$ cat config.mk
export PLATFORM = asap7
export DESIGN_NAME = aes_round_ctrl
export DESIGN_NICKNAME = d
export VERILOG_FILES = /design/src/rtl/aes_round_ctrl.sv
export SDC_FILE = /design/constraint.sdc
export NUM_CORES = 1
export LEC_CHECK = 0
export BUFFER_PORTS_ARGS = -buffer_cell BUFx2_ASAP7_75t_R
export CAP_MARGIN = 10
export CELL_PAD_IN_SITES_DETAIL_PLACEMENT = 0
export CELL_PAD_IN_SITES_GLOBAL_PLACEMENT = 1
export CORE_MARGIN = 3
export CORE_UTILIZATION = 43
export CORNER = BC
export DETAILED_ROUTE_END_ITERATION = 16
export GPL_ROUTABILITY_DRIVEN = 0
export GPL_TIMING_DRIVEN = 0
export HOLD_SLACK_MARGIN = 8.0
export PLACE_DENSITY = 0.93
export SLEW_MARGIN = 20
export SYNTH_ARGS = -nofsm -noshare
export SYNTH_HDL_FRONTEND = slang
export SYNTH_SLANG_ARGS = --single-unit
$ cat constraint.sdc
# times in ps, capacitances in fF
create_clock -name clk -period 240 [get_ports clk]
set_input_delay 24 -clock clk [delete_from_list [all_inputs] [get_ports clk]]
set_output_delay 24 -clock clk [all_outputs]
set_load 10 [all_outputs]
$ cat src/rtl/aes_round_ctrl.sv
// AES round-sequencing controller for AES-128/192/256 (NK = 4/6/8), encrypt and decrypt.
// Optional abort input enabled by defining AES_CTRL_ABORT_EN.
module aes_round_ctrl #(
    parameter int NK = 4,
    parameter int RW = 4
) (
    input  logic          clk,
    input  logic          rst,
    input  logic          start,
    input  logic          decrypt,
`ifdef AES_CTRL_ABORT_EN
    input  logic          abort,
`endif
    output logic          busy,
    output logic          done,
    output logic [RW-1:0] round_idx,
    output logic          sel_text,
    output logic          sel_key,
    output logic          ld_text,
    output logic          ld_key,
    output logic          ld_expand,
    output logic          rk_we,
    output logic          ld_ark,
    output logic          ld_sub,
    output logic          ld_shift,
    output logic          ld_mix,
    output logic          inv
);

    localparam logic [RW-1:0] NR  = RW'(NK + 6);
    localparam logic [RW-1:0] ONE = RW'(1);

    typedef enum logic [3:0] {
        S_IDLE   = 4'd0,
        S_LOAD   = 4'd1,
        S_KEXP   = 4'd2,
        S_ARK0   = 4'd3,
        S_EKEY   = 4'd4,
        S_ESUB   = 4'd5,
        S_ESHIFT = 4'd6,
        S_EMIX   = 4'd7,
        S_EARK   = 4'd8,
        S_DSHIFT = 4'd9,
        S_DSUB   = 4'd10,
        S_DARK   = 4'd11,
        S_DMIX   = 4'd12,
        S_DONE   = 4'd13
    } state_t;

    state_t        state_q, state_d;
    logic [RW-1:0] cnt_q, cnt_d;
    logic          mode_q, mode_d;

    always_ff @(posedge clk or posedge rst) begin
        if (rst) begin
            state_q <= S_IDLE;
            cnt_q   <= '0;
            mode_q  <= 1'b0;
        end else begin
            state_q <= state_d;
            cnt_q   <= cnt_d;
            mode_q  <= mode_d;
        end
    end

    always_comb begin
        state_d = state_q;
        cnt_d   = cnt_q;
        mode_d  = mode_q;
        case (state_q)
            S_IDLE: begin
                if (start) begin
                    state_d = S_LOAD;
                    mode_d  = decrypt;
                    cnt_d   = '0;
                end
            end
            S_LOAD: begin
                if (mode_q) begin
                    state_d = S_KEXP;
                    cnt_d   = ONE;
                end else begin
                    state_d = S_ARK0;
                end
            end
            // Decrypt pre-expands the whole schedule so rounds can run in reverse order.
            S_KEXP: begin
                if (cnt_q == NR) begin
                    state_d = S_ARK0;
                    cnt_d   = NR;
                end else begin
                    cnt_d   = cnt_q + ONE;
                end
            end
            S_ARK0: begin
                if (mode_q) begin
                    state_d = S_DSHIFT;
                    cnt_d   = NR - ONE;
                end else begin
                    state_d = S_EKEY;
                    cnt_d   = ONE;
                end
            end
            S_EKEY:   state_d = S_ESUB;
            S_ESUB:   state_d = S_ESHIFT;
            S_ESHIFT: state_d = (cnt_q == NR) ? S_EARK : S_EMIX;
            S_EMIX:   state_d = S_EARK;
            S_EARK: begin
                if (cnt_q == NR) begin
                    state_d = S_DONE;
                end else begin
                    state_d = S_EKEY;
                    cnt_d   = cnt_q + ONE;
                end
            end
            S_DSHIFT: state_d = S_DSUB;
            S_DSUB:   state_d = S_DARK;
            S_DARK:   state_d = (cnt_q == '0) ? S_DONE : S_DMIX;
            S_DMIX: begin
                state_d = S_DSHIFT;
                cnt_d   = cnt_q - ONE;
            end
            S_DONE: begin
                state_d = S_IDLE;
                cnt_d   = '0;
            end
            default: begin
                state_d = S_IDLE;
                cnt_d   = '0;
                mode_d  = 1'b0;
            end
        endcase
`ifdef AES_CTRL_ABORT_EN
        if (abort && (state_q != S_IDLE)) begin
            state_d = S_IDLE;
            cnt_d   = '0;
        end
`endif
    end

    // Moore output decode; round_idx is only meaningful while a key-store access is strobed.
    always_comb begin
        busy      = 1'b0;
        done      = 1'b0;
        round_idx = '0;
        sel_text  = 1'b0;
        sel_key   = 1'b0;
        ld_text   = 1'b0;
        ld_key    = 1'b0;
        ld_expand = 1'b0;
        rk_we     = 1'b0;
        ld_ark    = 1'b0;
        ld_sub    = 1'b0;
        ld_shift  = 1'b0;
        ld_mix    = 1'b0;
        inv       = mode_q;
        case (state_q)
            S_IDLE: begin
            end
            S_LOAD: begin
                busy    = 1'b1;
                ld_text = 1'b1;
                ld_key  = 1'b1;
            end
            S_KEXP: begin
                busy      = 1'b1;
                ld_expand = 1'b1;
                rk_we     = 1'b1;
                round_idx = cnt_q;
            end
            S_ARK0: begin
                busy      = 1'b1;
                ld_ark    = 1'b1;
                round_idx = mode_q ? NR : '0;
            end
            S_EKEY: begin
                busy      = 1'b1;
                ld_expand = 1'b1;
                sel_key   = 1'b1;
                ld_key    = 1'b1;
            end
            S_ESUB, S_DSUB: begin
                busy   = 1'b1;
                ld_sub = 1'b1;
            end
            S_ESHIFT, S_DSHIFT: begin
                busy     = 1'b1;
                ld_shift = 1'b1;
            end
            S_EMIX, S_DMIX: begin
                busy   = 1'b1;
                ld_mix = 1'b1;
            end
            S_EARK, S_DARK: begin
                busy      = 1'b1;
                ld_ark    = 1'b1;
                sel_text  = 1'b1;
                ld_text   = 1'b1;
                round_idx = cnt_q;
            end
            S_DONE: begin
                busy = 1'b1;
                done = 1'b1;
            end
            default: begin
                inv = 1'b0;
            end
        endcase
    end

endmodule

==> results of run 1 <==
-- sequential cells by signal, indices dropped and copies added (netlist names) --
register  cells
state_q       4
mode_q        1
cnt_q         4
-- timing repair --
action / CTS / global route
hold buffers: 1 / 0
hold endpoints to repair: 9 / 0
gates resized for setup: 0 / 0
setup buffers: 1 / 0
endpoints found under the setup margin: 4 / 0
-- kinds of logic (layout without fill, tap and decap cells) --
family,count (synthesis),in the layout
other cells,1,9
flops,9,9
simple gates,56,56
buf+inv,24,50
compound gates,46,46
xor+xnor,3,3
-- power by group --
part	internal (W)	switching (W)	leakage, nW
Sequential	0.0000991	0.0000238	1.02
Combinational	0.000370	0.000514	10.3
Clock	0.0000220	0.0000189	0.174
-- final cells by class --
cell class	count	area [µm²]	area share (%)
Multi-Input combinational cell	105	10.73	55.17
Sequential cell	9	3.412	17.54
Timing Repair Buffer	22	1.618	8.321
Tap cell	42	1.225	6.297
Buffer	11	1.137	5.847
Inverter	13	0.6415	3.298
Tie cell	9	0.3937	2.024
Clock buffer	4	0.2916	1.499
-- metal layers --
layer	wire length, µm	vias up
M3	184	98
M2	121	730
M4	52	14
M5	22	0
M7	0	-
M1	-	552
M6	0	0
-- cells in the final DEF, fill, tap and decap left out --
master / count
BUFx2: 29
AND3x1: 17
AO21x1: 17
OA21x2: 10
INVx1: 9
NAND2x1: 9
DFFASRHQNx1: 9
TIEHIx1: 9
AND2x2: 8
NOR2x1: 7
BUFx6f: 4
BUFx3: 4
AOI21x1: 4
AND4x1: 3
INVx2: 3
XOR2x2: 3
OR3x1: 3
AO221x1: 2
AO32x1: 2
AO22x1: 2
AO21x2: 2
OA211x2: 2
OR4x1: 2
OAI21x1: 2
AO31x2: 1
AND4x2: 1
AND2x4: 1
AO221x2: 1
INVx3: 1
AND5x1: 1
OR4x2: 1
OR5x1: 1
OA31x2: 1
OR2x2: 1
NOR2x2: 1
-- worst max-delay path by stage --
stage                   endpoint  slack (ps)  cells past startpoint
detailed placement  round_idx[2]          31                      6
global placement    round_idx[2]          33                      6
CTS                 round_idx[2]           7                      7
floorplan           round_idx[0]          25                      5
global route        round_idx[2]         0.2                      7
finish              round_idx[2]           6                      7
-- worst reg2reg max path: cells and delay by family, from the launching register on --
family          cells  stage delay, ps
compound gates      3              56
buf+inv             1              20
simple gates        2              52
flops               1              50
-- stage by stage --
| stage | power, W | cell area [µm²] | util, % | std cells |
|---|---|---|---|---|
| after floorplan | 0.0008924 | 16.32 | - | 147 |
| after global placement | 0.001000 | 19.00 | 55.40 | 209 |
| after detailed placement | 0.001004 | 19.00 | 55.40 | 209 |
| after CTS | 0.001052 | 19.45 | 56.72 | 215 |
| after global routing | 0.001086 | 19.45 | 56.72 | 215 |
| final | 0.001048 | 19.45 | 56.72 | 215 |
==> run_results.csv, run 1 <==
group,metric,value,unit
outcome,run_status,"complete, no violations",
route,routedWlPerCell,1.767,µm
route,drc,0,
worst_setup_path,arrival,210,ps
route,via_count,1394,
timing,hold_ws,16.22,ps
synth,synth_area_leaders,"DFFASRHQNx1 (21%), AND3x1 (9.3%), AO21x1 (9.3%)",
worst_setup_path,r2r_cells,6,
finish,fin_nets,178,
synth,synth-async-reset-ratio,100.0,%
timing,slew_headroom,82.79,%
global_routing,grt_max_degree,11,
synth,synth_top_area_share,21.37,%
worst_setup_path,path_buf_inv,3,
clock_network,cts_made_buffers,3,
route,routed_wl,380,µm
synth,synthTopCellsByCount,"AND3x1 (17), AO21x1 (17), OA21x2 (10)",
worst_setup_path,cpPeakStageDelay,45,ps
hold_path,min-delay-start,"decrypt",
global_routing,grt_util_m4,1.422,%
worst_setup_path,path_cells,"BUFx6f, BUFx2, NAND2x1, NOR2x2, NOR2x1, NOR2x1, BUFx2",
floorplanning,coreArea,34.29,µm²
floorplanning,std_cell_rows,21,
synth,synth_top_area_cell,"DFFASRHQNx1",
worst_setup_path,timing.rr.start,"state_q[0]",
global_routing,grt_pass1_vias,1285,
floorplanning,fp.dieH,12.09,µm
clock_network,clockBufferDepth,2,
clock_network,cts_sinks,9,
clock_network,clk_latency,28,ps
global_routing,grt_usage,3.074,%
hold_path,hp-class,"in2reg",
synth,avgSynthCellArea,0.1149,µm²
timing,hold_viol_final,0,
worst_setup_path,criticalPathCategory,"reg2out",
hold_path,min_path_cells,3,
global_routing,m3_usage,6.024,%
clock_network,h-tree-depth,1,
timing,setup_viol,0,
finish,diodes,0,
floorplanning,die_width,12.09,µm
hold_path,whs_endpoint,"mode_q",
synth,synth_cells,139,
pwr,power_density,53870,mW/mm²
worst_setup_path,critPathCaptureType,"primary output",
floorplanning,die-area,146.2,µm²
worst_setup_path,critPathLaunch,"state_q[2]",
worst_setup_path,r2r-end,"cnt_q[1]",
timing,tightestPinTransition,55.08,ps
timing,layout_setup_ws,5.720,ps
synth,ys_warn_count,1,
synth,yosys.area_share.adder,0,%
global_routing,gr-usage-m2,5.903,%
timing,skew,1.828,ps
worst_setup_path,crit_path_max_fanout,10,
worst_setup_path,rrSetupSlack,50,ps
placed_design,post-place-ws,30.70,ps
timing,fmax,4268,MHz
global_routing,grt_pass1_wl,604,µm
finish,drive_gt1_share,42.77,%
finish,syn_to_final_growth,21.83,%
placed_design,port_buffers,20,
synth,synth-seq-cells,9,
pwr,vdd_drop_max,8793,µV
timing,slew_violations,0,
timing,min_period,234.3,ps
floorplanning,start_util,46.56,%
route,vias_per_cell,6.484,
synth,synth-simple-area-share,32.60,%
worst_setup_path,worstSetupStartpointType,"register",
global_routing,overflow,0,
worst_setup_path,slowest_stage,"DFFASRHQNx1",
synth,synth_comb_area_leader,"simple AND/OR/NAND/NOR gates",
clock_network,root_buffer,"BUFx2",
synth,synth-xor-area-share,3.014,%
worst_setup_path,required,216,ps
clock_network,cts_tree,"done",
route,dr.first_iter.drc_count,48,
timing,fin_crit_sh,97.62,%
placed_design,place_hpwl,308.2,µm
floorplanning,boundaryPins,21,
synth,synthFlopType,"DFFASRHQNx1",
timing,tns,0,ps
route,first_pass_iters,4,
global_routing,grt-busiest-layer,"M3",
synth,synth_compound_area_share,31.60,%
pwr,leakagePower,11.46,nW
finish,nFillCells,205,
clock_network,clk_pin_slew,12,ps
synth,ys_seq_area_share,21.37,%
flow_run,drv_cap,0,
worst_setup_path,crit_family,"buffers and inverters",
synth,ys_types,35,
timing,rsz0062_at_grt,"false",
synth,synth.cell_area,15.97,µm²
route,ant_nets,0,
Power figures use the tool's default switching activity.
==> run 2: changes to the inputs <==
--- a/config.mk
+++ b/config.mk
@@ -16,7 +16,7 @@
 export GPL_ROUTABILITY_DRIVEN = 0
 export GPL_TIMING_DRIVEN = 0
 export HOLD_SLACK_MARGIN = 8.0
-export PLACE_DENSITY = 0.93
+export PLACE_DENSITY_LB_ADDON = 0.12
 export SLEW_MARGIN = 20
 export SYNTH_ARGS = -nofsm -noshare
 export SYNTH_HDL_FRONTEND = slang
==> run 2 against run 1 <==
  * Critical path type unchanged
  * Hold slack lost 1.1 ps
  * Die area did not move
  * Largest power group unchanged
  * Non-clock buffer count increased by 1
  * Clock power rose by 1%
  * Via count is 0.72% higher
==> run_results.csv, run 2 (same netlist as run 1, synthesis figures left out) <==
group,metric,value,unit
finish,multi_input_area,10.79,µm²
worst_setup_path,critPathCaptureType,"primary output",
timing,slew_violations,0,
timing,hold_viol_final,0,
clock_network,cts_tree,"done",
global_routing,grt_pass1_wl,623,µm
placed_design,place_hpwl,316,µm
worst_setup_path,slowest_stage,"DFFASRHQNx1",
hold_path,whs_endpoint,"mode_q",
finish,drive_gt1_share,43.68,%
finish,final_common_cell,"BUFx2",
route,wl_m3,187,µm
worst_setup_path,crit_path_max_fanout,10,
placed_design,port_buffers,20,
floorplanning,die_width,12.09,µm
global_routing,grt_pass1_vias,1293,
finish,nFillCells,215,
global_routing,grt_max_degree,11,
timing,slew_headroom,83.33,%
hold_path,min-delay-start,"decrypt",
worst_setup_path,timing.rr.start,"state_q[0]",
floorplanning,start_util,46.56,%
clock_network,h-tree-depth,1,
route,drc,0,
floorplanning,std_cell_rows,21,
hold_path,min_path_cells,3,
route,ant_nets,0,
worst_setup_path,rrSetupSlack,40,ps
pwr,power_density,53970,mW/mm²
worst_setup_path,r2r_cells,7,
finish,regArea,3.412,µm²
pwr,leakagePower,11.64,nW
hold_path,hp-class,"in2reg",
pwr,vdd_drop_max,9855,µV
floorplanning,boundaryPins,21,
worst_setup_path,cpPeakStageDelay,44,ps
timing,tns,0,ps
clock_network,root_buffer,"BUFx2",
route,routed_wl,387,µm
finish,mostFrequentLayoutCells,"BUFx2 (28), AND3x1 (17), AO21x1 (17)",
route,via_count,1404,
worst_setup_path,arrival,211,ps
route,first_pass_iters,4,
timing,min_period,234.7,ps
timing,tightestPinTransition,53.35,ps
flow_run,drv_cap,0,
finish,fin_nets,179,
timing,fin_crit_sh,97.80,%
clock_network,clockBufferDepth,2,
route,dr.first_iter.drc_count,64,
worst_setup_path,cp_common_cell,"BUFx2",
timing,setup_viol,0,
global_routing,overflow,0,
clock_network,clk_pin_slew,13,ps
clock_network,cts_made_buffers,3,
floorplanning,fp.dieH,12.09,µm
finish,diodes,0,
route,dr_wl_m4,45,µm
worst_setup_path,required,216,ps
worst_setup_path,r2r-end,"cnt_q[1]",
floorplanning,die-area,146.2,µm²
timing,skew,1.876,ps
clock_network,clk_latency,29,ps
timing,hold_ws,15.07,ps
timing,rsz0062_at_grt,"false",
floorplanning,coreArea,34.29,µm²
outcome,run_status,"complete, no violations",
worst_setup_path,criticalPathCategory,"reg2out",
finish,syn_to_final_growth,22.83,%
worst_setup_path,worstSetupStartpointType,"register",
timing,fmax,4261,MHz
global_routing,grt_usage,3.184,%
route,vias_per_cell,6.500,
finish,top_regs,"cnt_q x4, state_q x4, mode_q x1",
route,routedWlPerCell,1.792,µm
clock_network,cts_sinks,9,
route,wirelength_m2,138,µm
worst_setup_path,path_cells,"BUFx3, BUFx2, NAND2x1, OR4x1, OAI21x1, BUFx2",
[run 2: cell types whose count changed in the layout (fill, tap and decap cells not counted)]
cell and change:
NAND2x1 -1, BUFx3 +2, NAND2x2 +1, BUFx2 -1
[run 2: metal layers]
layer / up-vias / track usage (%) / part of all wire (%)
M7: - / 0 / 0
M6: 0 / 0 / 0
M5: 0 / 1.064 / 3.9
M4: 21 / 1.530 / 12
M3: 88 / 6.024 / 48
M2: 741 / 6.892 / 36
M1: 554 / - / -
[run 2: worst max-delay path by stage]
| stage | start | end | slack, ps | cells past startpoint |
|---|---|---|---|---|
| final | state_q[3] | round_idx[1] | 5 | 6 |
| after global routing | state_q[3] | round_idx[1] | 1 | 6 |
| after CTS | state_q[1] | round_idx[2] | 6 | 7 |
| after floorplan | state_q[0] | round_idx[0] | 25 | 5 |
| after global placement | state_q[0] | round_idx[2] | 32 | 6 |
| after detailed placement | state_q[0] | round_idx[2] | 32 | 6 |
[run 2: area by class of cell]
| type | instances | share of cell area (%) |
|---|---|---|
| flip-flops and latches | 9 | 17.40 |
| inverters | 13 | 3.271 |
| repair buffers | 23 | 8.773 |
| plain buffers | 11 | 5.799 |
| clock buffers | 4 | 1.487 |
| tie cells | 9 | 2.007 |
| well taps | 42 | 6.245 |
| multi-input cells | 105 | 55.02 |
[run 2: critical path, delay by kind of cell, from the launching register on]
kind            cells  cell delay [ps]
flops               1               44
buf+inv             3               79
compound gates      1                8
simple gates        2               46
[run 2: repair_timing]
action,4_1_cts,5_1_grt
hold buffers,1,0
cloned,0,0
hold endpoints to repair,9,0
gates resized for setup,0,2
setup endpoints to repair,4,4
setup buffers,2,0
[run 2: stage by stage]
stage	utilization, %	instance area [µm²]	std cells	setup WS, ps	power [W]
global placement	55.40	19.00	209	31.93	0.001003
finish	57.19	19.61	216	5.286	0.001058
CTS	56.97	19.54	216	5.517	0.001059
detailed placement	55.40	19.00	209	31.81	0.001006
floorplan	-	16.32	147	24.69	0.0008924
global route	57.19	19.61	216	1.143	0.001098
[run 2: power breakdown]
group	internal (W)	switching [W]	total (W)
Sequential	0.0000991	0.0000239	0.000123
Clock	0.0000220	0.0000194	0.0000414
Combinational	0.000376	0.000518	0.000894
Total	0.000497	0.000562	0.00106
==> run 3: changes to the inputs <==
--- a/config.mk
+++ b/config.mk
@@ -5,10 +5,11 @@
 export SDC_FILE = /design/constraint.sdc
 export NUM_CORES = 1
 export LEC_CHECK = 0
-export BUFFER_PORTS_ARGS = -buffer_cell BUFx2_ASAP7_75t_R
+export BUFFER_PORTS_ARGS = -buffer_cell BUFx4_ASAP7_75t_R
 export CAP_MARGIN = 10
 export CELL_PAD_IN_SITES_DETAIL_PLACEMENT = 0
 export CELL_PAD_IN_SITES_GLOBAL_PLACEMENT = 1
+export CORE_ASPECT_RATIO = 1.75
 export CORE_MARGIN = 3
 export CORE_UTILIZATION = 43
 export CORNER = BC
==> run 3 against run 2 <==
  * Core utilization grew 2.8 points
  * Sequential share of layout area shrank 0.81 points
  * Largest power group unchanged
  * Global-route usage increased by 0.34 points
  * Critical path depth is the same
  * Critical path type unchanged
==> run_results.csv, run 3 (same netlist as run 1, synthesis figures left out) <==
group,metric,value,unit
timing,fmax,4296,MHz
worst_setup_path,r2r_cells,6,
finish,nFillCells,214,
worst_setup_path,slowest_stage,"DFFASRHQNx1",
route,drc,0,
timing,slew_headroom,83.40,%
worst_setup_path,critPathCaptureType,"primary output",
floorplanning,fp.dieH,14.06,µm
timing,hold_viol_final,0,
clock_network,root_buffer,"BUFx2",
finish,multi_input_area,10.85,µm²
clock_network,clockBufferDepth,2,
global_routing,overflow,0,
pwr,power_density,54540,mW/mm²
clock_network,clk_pin_slew,16,ps
worst_setup_path,crit_path_max_fanout,10,
global_routing,grt_max_degree,11,
placed_design,port_buffers,20,
worst_setup_path,rrSetupSlack,47,ps
timing,fin_crit_sh,96.99,%
clock_network,cts_hold_buffers,0,
timing,tns,0,ps
worst_setup_path,worstSetupStartpointType,"register",
clock_network,cts_sinks,9,
timing,layout_setup_ws,7.224,ps
route,vias_per_cell,6.238,
route,ant_nets,0,
worst_setup_path,crit_family,"buffers and inverters",
clock_network,cts_made_buffers,3,
global_routing,grt_pass1_vias,1357,
pwr,p_int,0.0005442,W
route,first_pass_iters,2,
timing,tightestPinTransition,53.11,ps
worst_setup_path,r2r-end,"cnt_q[1]",
finish,drive_gt1_share,43.27,%
worst_setup_path,path_cells,"BUFx3, BUFx2, NAND2x1, OR4x1, OAI21x1, BUFx4",
clock_network,h-tree-depth,1,
placed_design,post-place-ws,32.56,ps
hold_path,hp-class,"in2async",
pwr,combPwrFrac,83.1,%
worst_setup_path,criticalPathCategory,"reg2out",
worst_setup_path,path_buf_inv,3,
global_routing,grt_usage,3.522,%
finish,fin_nets,176,
worst_setup_path,timing.rr.start,"state_q[3]",
floorplanning,std_cell_rows,28,
floorplanning,coreArea,34.29,µm²
floorplanning,die-area,149.1,µm²
worst_setup_path,cpPeakStageDelay,44,ps
route,routedWlPerCell,1.890,µm
finish,syn_to_final_growth,28.86,%
pwr,clock_power_share,5.9,%
floorplanning,boundaryPins,21,
pwr,switchingPower,0.0005779,W
placed_design,place_hpwl,345.8,µm
route,routed_wl,429,µm
timing,hold_ws,8.973,ps
finish,diodes,0,
floorplanning,die_width,10.61,µm
finish,regArea,3.412,µm²
timing,setup_viol,0,
clock_network,clk_latency,30,ps
worst_setup_path,arrival,209,ps
pwr,vdd_drop_max,13090,µV
route,dr.first_iter.drc_count,56,
global_routing,grt_pass1_wl,677,µm
outcome,run_status,"complete, no violations",
pwr,power_switching_share,51.50,%
finish,mostFrequentLayoutCells,"BUFx4 (20), AND3x1 (17), AO21x1 (17)",
finish,top_regs,"cnt_q x4, state_q x4, mode_q x1",
timing,slew_violations,0,
clock_network,cts_tree,"done",
finish,final_common_cell,"BUFx4",
worst_setup_path,required,216,ps
floorplanning,start_util,46.56,%
timing,skew,2.289,ps
timing,min_period,232.8,ps
flow_run,drv_cap,0,
pwr,pwr-share-seq,11.0,%
route,via_count,1416,
pwr,leakagePower,12.39,nW
## run 3: cell count changes in the layout (fill, tap and decap cells not counted)
cell and change:
BUFx4 +20, INVx2 -1, BUFx2 -21, NOR2x1 -1, INVx3 +1, BUFx12 +1
NOR2x2 +1, BUFx3 -3
## run 3: power groups by stage
stage	clock, W	combinational [W]	sequential [W]
after floorplan	0	0.000770	0.000123
after global placement	0	0.000917	0.000126
after detailed placement	0	0.000921	0.000127
after CTS	0.0000670	0.000931	0.000123
after global routing	0.0000705	0.000965	0.000125
final	0.0000666	0.000933	0.000123
## run 3: worst max path at each step
stage,start,endpoint,slack (ps),depth (start not counted)
floorplan,state_q[0],round_idx[0],25,5
global placement,state_q[0],round_idx[2],33,6
detailed placement,state_q[0],round_idx[2],33,6
CTS,state_q[1],round_idx[2],3,7
global route,state_q[3],round_idx[3],-0.03,6
finish,state_q[3],round_idx[3],7,6
## run 3: layout make-up
type | instances | area share, %
Clock buffer | 4 | 2.197
Tie cell | 9 | 1.914
Buffer | 10 | 5.103
Multi-Input combinational cell | 105 | 52.73
Sequential cell | 9 | 16.58
Tap cell | 56 | 7.938
Timing Repair Buffer | 21 | 10.35
Inverter | 13 | 3.189
## run 3: per-stage QoR
stage	area [µm²]	utilization (%)	std cells	total power, W
finish	20.57	59.99	227	0.001122
floorplan	16.32	-	147	0.0008924
CTS	20.53	59.86	228	0.001121
detailed placement	19.99	58.29	223	0.001048
global route	20.57	59.99	227	0.001160
global placement	19.99	58.29	223	0.001043
## run 3: worst reg2reg max path, delay by kind of cell (launching register included)
kind | cells | stage delay [ps]
and+or+nand+nor | 1 | 26
AOI/OAI and AO/OA | 3 | 66
buffers and inverters | 2 | 43
DFF | 1 | 44
## run 3: layer usage
layer | routed length [µm] | GRT usage (%) | share of wire [%] | vias up
M6 | 0 | 0 | 0 | 0
M2 | 112 | 5.465 | 26 | 769
M4 | 43 | 1.380 | 10 | 19
M7 | 0 | 0 | 0 | -
M3 | 250 | 8.456 | 58 | 80
M5 | 22 | 1.556 | 5.1 | 0
M1 | - | - | - | 548
## run 3: timing repair
action | in CTS | in global routing
endpoints found under the setup margin | 2 | 4
setup buffers | 1 | 0
pin swaps | 0 | 0
resized for setup | 0 | 3
